[src/rtl/pcs_link_ctrl_if.sv]
// Link-control signal bundle between the PCS synchronization block and the link controller.
// The controller uses the slave modport; the sync-block side uses master.
interface pcs_link_ctrl_if;
  localparam int unsigned STATE_W = 3;
  localparam int unsigned CNT_W   = 8;

  logic               signal_detect;
  logic               code_sync_status;
  logic               rx_even;
  logic               mr_loopback_req;
  logic               sync_reset;
  logic               mr_loopback;
  logic               link_ok;
  logic [STATE_W-1:0] link_state;
  logic [CNT_W-1:0]   sync_loss_cnt;
  logic [CNT_W-1:0]   restart_cnt;

  modport master (
    output signal_detect, code_sync_status, rx_even, mr_loopback_req,
    input  sync_reset, mr_loopback, link_ok, link_state, sync_loss_cnt, restart_cnt
  );

  modport slave (
    input  signal_detect, code_sync_status, rx_even, mr_loopback_req,
    output sync_reset, mr_loopback, link_ok, link_state, sync_loss_cnt, restart_cnt
  );
endinterface

[src/rtl/pcs_link_ctrl.sv]
// PCS link controller: restarts the sync block, waits for signal, acquires code sync,
// confirms it for LINK_HOLD cycles on an even boundary and tracks loss/timeout counts.
module pcs_link_ctrl #(
  parameter int unsigned RESTART_LEN  = 4,
  parameter int unsigned SYNC_TIMEOUT = 32,
  parameter int unsigned LINK_HOLD    = 8
) (
  input  logic           clk,
  input  logic           mr_main_reset,
  pcs_link_ctrl_if.slave link
);

  localparam int unsigned CNT_W  = 8;
  localparam int unsigned T_MAX0 = (RESTART_LEN > SYNC_TIMEOUT) ? RESTART_LEN : SYNC_TIMEOUT;
  localparam int unsigned T_MAX  = (T_MAX0 > LINK_HOLD) ? T_MAX0 : LINK_HOLD;
  localparam int unsigned TW     = (T_MAX < 2) ? 1 : $clog2(T_MAX + 1);

  typedef enum logic [2:0] {
    ST_RESTART     = 3'd0,
    ST_WAIT_SIGNAL = 3'd1,
    ST_ACQUIRE     = 3'd2,
    ST_CONFIRM     = 3'd3,
    ST_LINK_UP     = 3'd4
  } state_t;

  state_t           state;
  state_t           nxt_c;
  logic [TW-1:0]    timer;
  logic             sync_reset;
  logic             mr_loopback;
  logic             link_ok;
  logic [CNT_W-1:0] sync_loss_cnt;
  logic [CNT_W-1:0] restart_cnt;
  logic             sig_c;
  logic             lb_mis_c;
  logic             inc_loss_c;
  logic             inc_restart_c;
  logic             hold_done_c;

  assign sig_c       = link.signal_detect | mr_loopback;
  assign lb_mis_c    = link.mr_loopback_req != mr_loopback;
  assign hold_done_c = timer >= TW'(LINK_HOLD - 1);

  // Next state; loopback mismatch beats signal loss beats sync/timer conditions.
  always_comb begin
    nxt_c         = state;
    inc_loss_c    = 1'b0;
    inc_restart_c = 1'b0;
    if (state == ST_RESTART) begin
      if (timer == TW'(RESTART_LEN - 1)) nxt_c = ST_WAIT_SIGNAL;
    end else if (lb_mis_c) begin
      nxt_c = ST_RESTART;
    end else if (!sig_c) begin
      nxt_c      = ST_WAIT_SIGNAL;
      inc_loss_c = (state == ST_LINK_UP);
    end else begin
      case (state)
        ST_WAIT_SIGNAL: nxt_c = ST_ACQUIRE;
        ST_ACQUIRE: begin
          if (link.code_sync_status) begin
            nxt_c = ST_CONFIRM;
          end else if (timer == TW'(SYNC_TIMEOUT - 1)) begin
            nxt_c         = ST_RESTART;
            inc_restart_c = 1'b1;
          end
        end
        ST_CONFIRM: begin
          if (!link.code_sync_status)          nxt_c = ST_ACQUIRE;
          else if (hold_done_c && link.rx_even) nxt_c = ST_LINK_UP;
        end
        ST_LINK_UP: begin
          if (!link.code_sync_status) begin
            nxt_c      = ST_ACQUIRE;
            inc_loss_c = 1'b1;
          end
        end
        default: nxt_c = ST_RESTART;
      endcase
    end
  end

  // State, shared timer, registered outputs and saturating counters.
  always_ff @(posedge clk or posedge mr_main_reset) begin
    if (mr_main_reset) begin
      state         <= ST_RESTART;
      timer         <= '0;
      sync_reset    <= 1'b1;
      mr_loopback   <= 1'b0;
      link_ok       <= 1'b0;
      sync_loss_cnt <= '0;
      restart_cnt   <= '0;
    end else begin
      state      <= nxt_c;
      sync_reset <= (nxt_c == ST_RESTART);
      link_ok    <= (nxt_c == ST_LINK_UP);
      if (nxt_c != state)  timer <= '0;
      else if (timer != '1) timer <= timer + TW'(1);
      if (state == ST_RESTART) mr_loopback <= link.mr_loopback_req;
      if (inc_loss_c && sync_loss_cnt != '1)  sync_loss_cnt <= sync_loss_cnt + CNT_W'(1);
      if (inc_restart_c && restart_cnt != '1) restart_cnt   <= restart_cnt + CNT_W'(1);
    end
  end

  assign link.sync_reset    = sync_reset;
  assign link.mr_loopback   = mr_loopback;
  assign link.link_ok       = link_ok;
  assign link.link_state    = state;
  assign link.sync_loss_cnt = sync_loss_cnt;
  assign link.restart_cnt   = restart_cnt;

endmodule
[src/flat_wrapper.sv]
// flat-port wrapper written by rule: the top's interface ports become plain ports
module pcs_link_ctrl_flat 
#(
  parameter int unsigned RESTART_LEN  = 4,
  parameter int unsigned SYNC_TIMEOUT = 32,
  parameter int unsigned LINK_HOLD    = 8
)
  (clk, mr_main_reset, link_signal_detect, link_code_sync_status, link_rx_even, link_mr_loopback_req, link_sync_reset, link_mr_loopback, link_link_ok, link_link_state, link_sync_loss_cnt, link_restart_cnt);
  pcs_link_ctrl_if link_i ();
  input  logic clk;
  input  logic mr_main_reset;
  input wire logic [$bits(link_i.signal_detect)-1:0] link_signal_detect;
  input wire logic [$bits(link_i.code_sync_status)-1:0] link_code_sync_status;
  input wire logic [$bits(link_i.rx_even)-1:0] link_rx_even;
  input wire logic [$bits(link_i.mr_loopback_req)-1:0] link_mr_loopback_req;
  output wire logic [$bits(link_i.sync_reset)-1:0] link_sync_reset;
  output wire logic [$bits(link_i.mr_loopback)-1:0] link_mr_loopback;
  output wire logic [$bits(link_i.link_ok)-1:0] link_link_ok;
  output wire logic [$bits(link_i.link_state)-1:0] link_link_state;
  output wire logic [$bits(link_i.sync_loss_cnt)-1:0] link_sync_loss_cnt;
  output wire logic [$bits(link_i.restart_cnt)-1:0] link_restart_cnt;
  assign link_i.signal_detect = link_signal_detect;
  assign link_i.code_sync_status = link_code_sync_status;
  assign link_i.rx_even = link_rx_even;
  assign link_i.mr_loopback_req = link_mr_loopback_req;
  assign link_sync_reset = link_i.sync_reset;
  assign link_mr_loopback = link_i.mr_loopback;
  assign link_link_ok = link_i.link_ok;
  assign link_link_state = link_i.link_state;
  assign link_sync_loss_cnt = link_i.sync_loss_cnt;
  assign link_restart_cnt = link_i.restart_cnt;
  pcs_link_ctrl #(.RESTART_LEN(RESTART_LEN), .SYNC_TIMEOUT(SYNC_TIMEOUT), .LINK_HOLD(LINK_HOLD)) u_core (.clk(clk), .mr_main_reset(mr_main_reset), .link(link_i));
endmodule
[config.mk]
export PLATFORM = ihp-sg13g2
export DESIGN_NAME = pcs_link_ctrl_flat
export DESIGN_NICKNAME = d
export VERILOG_FILES = /design/src/rtl/pcs_link_ctrl_if.sv /design/src/rtl/pcs_link_ctrl.sv /design/src/flat_wrapper.sv
export SDC_FILE = /design/constraint.sdc
export NUM_CORES = 1
export LEC_CHECK = 0
export ABC_AREA = 1
export BUFFER_PORTS_ARGS = -buffer_cell sg13g2_buf_1
export CAP_MARGIN = 25
export CORE_ASPECT_RATIO = 0.5
export CORE_MARGIN = 20
export CORE_UTILIZATION = 25
export CTS_BUF_LIST = sg13g2_buf_2 sg13g2_buf_4 sg13g2_buf_8
export CTS_CLUSTER_DIAMETER = 40
export CTS_CLUSTER_SIZE = 8
export DETAILED_ROUTE_END_ITERATION = 6
export RECOVER_POWER = 25
export SLEW_MARGIN = 20
export SYNTH_ARGS = -nofsm -noshare
export SYNTH_HDL_FRONTEND = slang
export SYNTH_SLANG_ARGS = --single-unit
[constraint.sdc]
create_clock -name clk -period 1.5 [get_ports clk]
set_clock_uncertainty 0.15 [all_clocks]
set_input_delay 0.3 -clock clk [delete_from_list [all_inputs] [get_ports clk]]
set_output_delay 0.3 -clock clk [all_outputs]
set_load 0.05 [all_outputs]
==> results_dict.tcl, run 1 <==
set metrics [dict create \
    status "finished clean" \
    cts_htree_levels 2 \
    cpPeakStageDelay_ns 0.20 \
    viasPerCell 5.54 \
    drc_errors 0 \
    final_nets 207 \
    start_util_pct 27.6 \
    cts_buffer_depth 2 \
    setup_tns_ns 0 \
    hpwl_um 3510 \
    n_fill_cell 602 \
    hold_class "flop to flop" \
    crit_path_end_kind "flop" \
    dieWidth_um 181 \
    start_kind "flop" \
    yosysUniqueCellTypes 21 \
    drv_fanout 0 \
    max-slew-margin-rel_pct 89.2 \
    place.gp.congestion 0.469 \
    tap_cells 0 \
    grt_usage_pct 2.93 \
    clock-root-buffer "buf_8" \
    row_count 17 \
    ios 28 \
    synth-seq-area-share_pct 53.1 \
    finalCritPeriodShare_pct 92.4 \
    path_delay_family "simple AND/OR/NAND/NOR gates" \
    crit_chain "nand3_1 -> nand2_1 -> nand2_1 -> o21ai_1 -> nand3_1 -> xnor2_1 -> nand2_2 -> nor3_1" \
    worstPathRequired_ns 1.35 \
    p_leak_nw 395 \
    wl_metal2_um 2760 \
    antenna_found_initial 0 \
    routedWlPerCell_um 21.7 \
    seq_area_mm2 0.00132 \
    tightest_slew_ns 0.272 \
    period_minus_slack_ns 1.39 \
    grt.overflow.total 0 \
    layout-drive-gt1-share_pct 11.0 \
    cts_tree "built" \
    drv_cap 0 \
    fp.dieH_um 111 \
    io_buffers 27 \
    yosys.area.top_type "dfrbpq_1" \
    ant_nets 0 \
    area_delta_synth_final_pct 16.2 \
    worstPathArrival_ns 1.24 \
    p_sw_mw 0.524 \
    cts_made_buffers 5 \
    syn_area_per_cell_um2 15.8 \
    slew_violations 0 \
    power.total_mw 2.02 \
    clkLatencyLatePin_ns 0.14 \
    crit_type "flop to flop" \
    ctsHoldBuffers 0 \
    syn_nets 164 \
    switching_share_pct 25.9 \
    drt_iter0_markers 62 \
    grt_start_max_net_pins 9 \
    critPathSlowestCell "dfrbpq_1" \
    core_area_mm2 0.00904 \
    pwr-share-comb_pct 22.3 \
    ys_seq_elements 27 \
    syn_area_mm2 0.00249 \
    yosysWarnings 1 \
    cts_sinks 27 \
    diodes 0 \
    seq_power_share_pct 57.2 \
    post_dp_cell_area_mm2 0.00275 \
    p_int_mw 1.49 \
    metal3_length_um 1520 \
    clkSlewWorstSetupHoldPaths_ns 0.03 \
    grt_pass1_wl_um 6870 \
    fmax_ghz 0.721 \
    fin_area_mm2 0.00290 \
    multi_input_area_mm2 0.00104 \
    synthTopCellsByArea "dfrbpq_1 (53%), nand2_1 (6.4%), xnor2_1 (5.8%), inv_1 (5.0%), nand3_1 (4.7%)" \
    path_buf_inv 0 \
    powerDensity_mw_per_mm2 697 \
    vias 1107 \
    highest_layer "Metal4" \
    vdd_ir_drop_max_v 0.00310 \
    synth_top_cell_area_share_pct 53.1 \
    hold_ws_ns 0.142 \
    grt_pass1_vias 1117 \
    hold_viol_final 0 \
    die_area_mm2 0.0200 \
    dr.pass1.iters 4 \
    pwr-share-clk_pct 20.5 \
    route.final.wire_length_um 4340 \
    worstPathMaxFanout 6 \
    wl_metal4_um 65 \
    syn_inst 158 \
    setup_viol 0 \
]
## sequential cells by signal, summed over array words and instances, names as in the netlist
signal                     cells
u_core.link.link_state         3
u_core.link.mr_loopback        1
u_core.link.restart_cnt        8
u_core.link.sync_loss_cnt      8
u_core.link.sync_reset         1
u_core.timer                   6
## kinds of logic (layout without fill, tap and decap cells)
group | Yosys count | in the layout | share of synthesized area (%)
buffers and inverters | 26 | 68 | 5.90
DFF | 27 | 27 | 53.1
and+or+nand+nor | 77 | 77 | 27.9
AOI/OAI and AO/OA | 15 | 15 | 5.53
xor gates and xnor gates | 13 | 13 | 7.57
## final timing paths
kind,start,endpoint,slack [ns],cells after the start
worst max-delay path,u_core.timer[1],u_core.timer[1],0.11,8
worst min-delay path,u_core.link.sync_loss_cnt[5],u_core.link.sync_loss_cnt[5],0.14,1
worst max register to register,u_core.timer[1],u_core.timer[1],0.11,8
worst min register to register,u_core.link.sync_loss_cnt[5],u_core.link.sync_loss_cnt[5],0.14,1
max in group asynchronous,mr_main_reset,u_core.link.restart_cnt[1],0.53,3
min in group asynchronous,mr_main_reset,u_core.link.link_state[1],0.38,2
## cells in the final DEF (no fill, tap or decap), types with 2 or more instances in the layout
cell type / synthesis / layout
buf_1: 1 / 37
dfrbpq_1: 27 / 27
inv_1: 23 / 24
nand2_1: 22 / 21
nand3_1: 13 / 13
nor2_1: 11 / 11
xnor2_1: 10 / 10
nor3_1: 11 / 9
a21oi_1: 7 / 7
o21ai_1: 7 / 7
nor3_2: 4 / 6
nand2_2: 4 / 5
buf_8: 0 / 5
nor2b_2: 4 / 4
nand2b_1: 3 / 3
xor2_1: 3 / 3
inv_2: 2 / 2
nand4_1: 2 / 2
## cells in the mapped netlist, drive strengths merged
master  instances
inv            25
dfrbpq         27
nor2b           5
o21ai           7
xor2            3
and2            1
nand2          26
nor2           11
buf             1
nand4           2
xnor2          10
nor3           15
a21oi           7
nand3b          1
a22oi           1
nand3          13
nand2b          3
## worst register-to-register path: cells and delay by family, from the launching register on
kind	cells	stage delay (ns)
AO/OA/AOI/OAI	1	0.11
XOR/XNOR	1	0.12
flip-flops	1	0.20
AND/OR/NAND/NOR	6	0.67
## layer usage
| layer | up-vias | global-route usage [%] |
|---|---|---|
| Metal2 | 469 | 8.52 |
| Metal4 | 0 | 0 |
| Metal3 | 28 | 3.81 |
| Metal5 | - | 0 |
| Metal1 | 610 | - |
## area by class of cell
class	instances	share of cell area, %
multi-input combinational	105	36.0
timing repair buffer	37	9.27
clock inverter	1	0.188
sequential	27	45.7
inverter	25	4.82
clock buffer	5	4.07
## metrics by stage
step	util (%)	setup WS [ns]	cells
2_1_floorplan	-	0.00759	158
3_3_place_gp	30.4	0.0896	193
3_5_place_dp	30.4	0.0602	193
4_1_cts	31.8	0.0653	199
5_1_grt	32.0	-0.00499	200
6_report	32.0	0.114	200
## timing repair
item | in CTS | in global routing
setup buffers | 0 | 1
gates resized for setup | 0 | 3
setup endpoints to repair | 0 | 11
## power groups by stage
| stage | Combinational, mW | Sequential (mW) | Clock [mW] |
|---|---|---|---|
| after global routing | 0.499 | 1.16 | 0.448 |
| after detailed placement | 0.442 | 1.16 | 0 |
| final | 0.450 | 1.16 | 0.413 |
| after floorplan | 0.291 | 1.20 | 0 |
| after CTS | 0.443 | 1.15 | 0.429 |
| after global placement | 0.428 | 1.16 | 0 |
(Power assumes the default switching activity.)
==> run 2: changes to the inputs <==
--- a/config.mk
+++ b/config.mk
@@ -8,13 +8,13 @@
 export ABC_AREA = 1
 export BUFFER_PORTS_ARGS = -buffer_cell sg13g2_buf_1
 export CAP_MARGIN = 25
-export CORE_ASPECT_RATIO = 0.5
-export CORE_MARGIN = 20
-export CORE_UTILIZATION = 25
+export CORE_MARGIN = 24
+export CORE_UTILIZATION = 56
 export CTS_BUF_LIST = sg13g2_buf_2 sg13g2_buf_4 sg13g2_buf_8
 export CTS_CLUSTER_DIAMETER = 40
 export CTS_CLUSTER_SIZE = 8
 export DETAILED_ROUTE_END_ITERATION = 6
+export PLACE_DENSITY_LB_ADDON = 0.05
 export RECOVER_POWER = 25
 export SLEW_MARGIN = 20
 export SYNTH_ARGS = -nofsm -noshare
==> run 2 against run 1 <==
  * Critical path type unchanged
  * Total power down 10%
  * First-iteration DRC count up 24%
  * Via count increased by 6.1%
  * Clock-buffer cell count unchanged
  * Fmax is 3.9% lower
  * Core utilization rose by 35 points
  * Flip-flop and latch count unchanged
  * Highest routed layer is now Metal5
  * Sequential power barely moved
  * Critical path depth decreased by 1
  * Sequential share of layout area rose by 0.73 points
  * Combinational power grew 1%
  * Largest cell class unchanged
==> results_dict.tcl, run 2 (synthesis results as in run 1) <==
set metrics [dict create \
    dp_cells 192 \
    finalCritPeriodShare_pct 96.2 \
    worst-r2r-setup-slack_ns 0.06 \
    crit_path_end_kind "flop" \
    dr.pass1.iters 4 \
    diodes 0 \
    drv_cap 0 \
    drc_errors 0 \
    hold_end "u_core.link.mr_loopback" \
    core_area_mm2 0.00429 \
    clkSlewWorstSetupHoldPaths_ns 0.08 \
    grt_start_max_net_pins 9 \
    die_area_mm2 0.0132 \
    grt.overflow.total 0 \
    rsz0062_at_grt "true" \
    ant_nets 0 \
    setup_viol 0 \
    fmax_ghz 0.693 \
    hpwl_um 3460 \
    cts_htree_levels 2 \
    power.total_mw 1.82 \
    tap_cells 0 \
    max-slew-margin-rel_pct 89.0 \
    antenna_found_initial 0 \
    reg_top3 "u_core.link.restart_cnt: 8 flops, u_core.link.sync_loss_cnt: 8 flops, u_core.timer: 6 flops" \
    layout_common_cells "buf_1 (44), inv_1 (24), nand2_1 (21)" \
    routedWlPerCell_um 21.4 \
    route.final.wire_length_um 4420 \
    clkLatencyLatePin_ns 0.21 \
    clock-root-buffer "buf_2" \
    whs_path_depth 3 \
    final_cells 207 \
    fp.dieH_um 115 \
    tightest_slew_ns 0.275 \
    reg2reg_from "u_core.timer[2]" \
    dieWidth_um 115 \
    io_buffers 27 \
    slew_violations 0 \
    cts_made_buffers 5 \
    hold_class "input port to flop" \
    start_util_pct 58.1 \
    layout-drive-gt1-share_pct 14.0 \
    hold_viol_final 0 \
    worstPathArrival_ns 1.37 \
    worstHoldStart "link_mr_loopback_req" \
    place.gp.congestion 0.480 \
    powerDensity_mw_per_mm2 630 \
    worstPathMaxFanout 4 \
    grt_usage_pct 4.94 \
    r2r_cells 7 \
    drv_fanout 0 \
    worstPathRequired_ns 1.43 \
    final_common_cell "buf_1" \
    vias 1175 \
    period_minus_slack_ns 1.44 \
    cts_sinks 27 \
    cts_tree "built" \
    drt_iter0_markers 77 \
    grt_pass1_vias 1116 \
    timing.rr.end "u_core.link.restart_cnt[2]" \
    grt_pass1_wl_um 7030 \
    start_kind "flop" \
    status "finished clean" \
    viasPerCell 5.68 \
    p_leak_nw 97.4 \
    setup_tns_ns 0 \
    area_delta_synth_final_pct 15.6 \
    vdd_ir_drop_max_v 0.00448 \
    final_nets 214 \
    cts_buffer_depth 2 \
    row_count 17 \
    crit_type "flop to flop" \
    ios 28 \
]
==> run 2: worst max path at each step <==
stage	start	slack, ns	cells after the start	to
after floorplan	u_core.link.sync_loss_cnt[0]	0.008	9	u_core.link.sync_loss_cnt[3]
after global placement	link_mr_loopback_req	0.08	8	u_core.link.restart_cnt[3]
after global routing	u_core.timer[2]	-0.09	8	u_core.link.restart_cnt[3]
after detailed placement	link_code_sync_status	0.03	8	u_core.link.sync_loss_cnt[3]
final	u_core.timer[2]	0.06	7	u_core.link.restart_cnt[2]
after CTS	u_core.link.link_state[1]	0.02	9	u_core.timer[0]
==> run 2: layout make-up <==
| cell class | count | area, µm² |
|---|---|---|
| fillers | 228 | 1410 |
| flip-flops and latches | 27 | 1340 |
| multi-input cells | 105 | 1030 |
| inverters | 25 | 140 |
| clock inverters | 1 | 5.44 |
| clock buffers | 5 | 45.4 |
| repair buffers | 44 | 319 |
==> run 2: repair_timing <==
item,in CTS,in global routing
setup endpoints to repair,0,15
resized for setup,0,10
hold buffers,0,0
setup buffers,0,9
==> run 2: through the flow <==
stage	util (%)	hold WS (ns)	cell area (µm²)	setup WS [ns]
after floorplan	-	0.160	2490	0.00759
after global placement	63.9	0.131	2740	0.0768
after detailed placement	63.9	0.137	2740	0.0297
after CTS	65.1	0.101	2790	0.0180
after global routing	67.2	0.107	2880	-0.0890
final	67.2	0.112	2880	0.0576
==> run 2: metal layers <==
layer	part of all wire [%]	track usage, %	up-vias	wire (µm)
Metal1	-	-	627	-
Metal2	57	13.6	524	2520
Metal3	41	6.98	21	1810
Metal4	1.8	0	3	79
Metal5	0.32	0	-	14
==> run 2: power by group <==
part	internal (mW)	switching (mW)	total, mW
registers	1.10	0.0529	1.15
logic	0.153	0.303	0.456
clock network	0.0692	0.143	0.212
total	1.32	0.499	1.82
==> run 2: critical path: stages, from the launching register on <==
cell and delay (ns):
dfrbpq_2 0.21, nand3_1 0.12, nor2b_2 0.09, nand3b_1 0.19, nor3_2 0.18, nand2_2 0.11
nor3_2 0.14, xor2_1 0.13
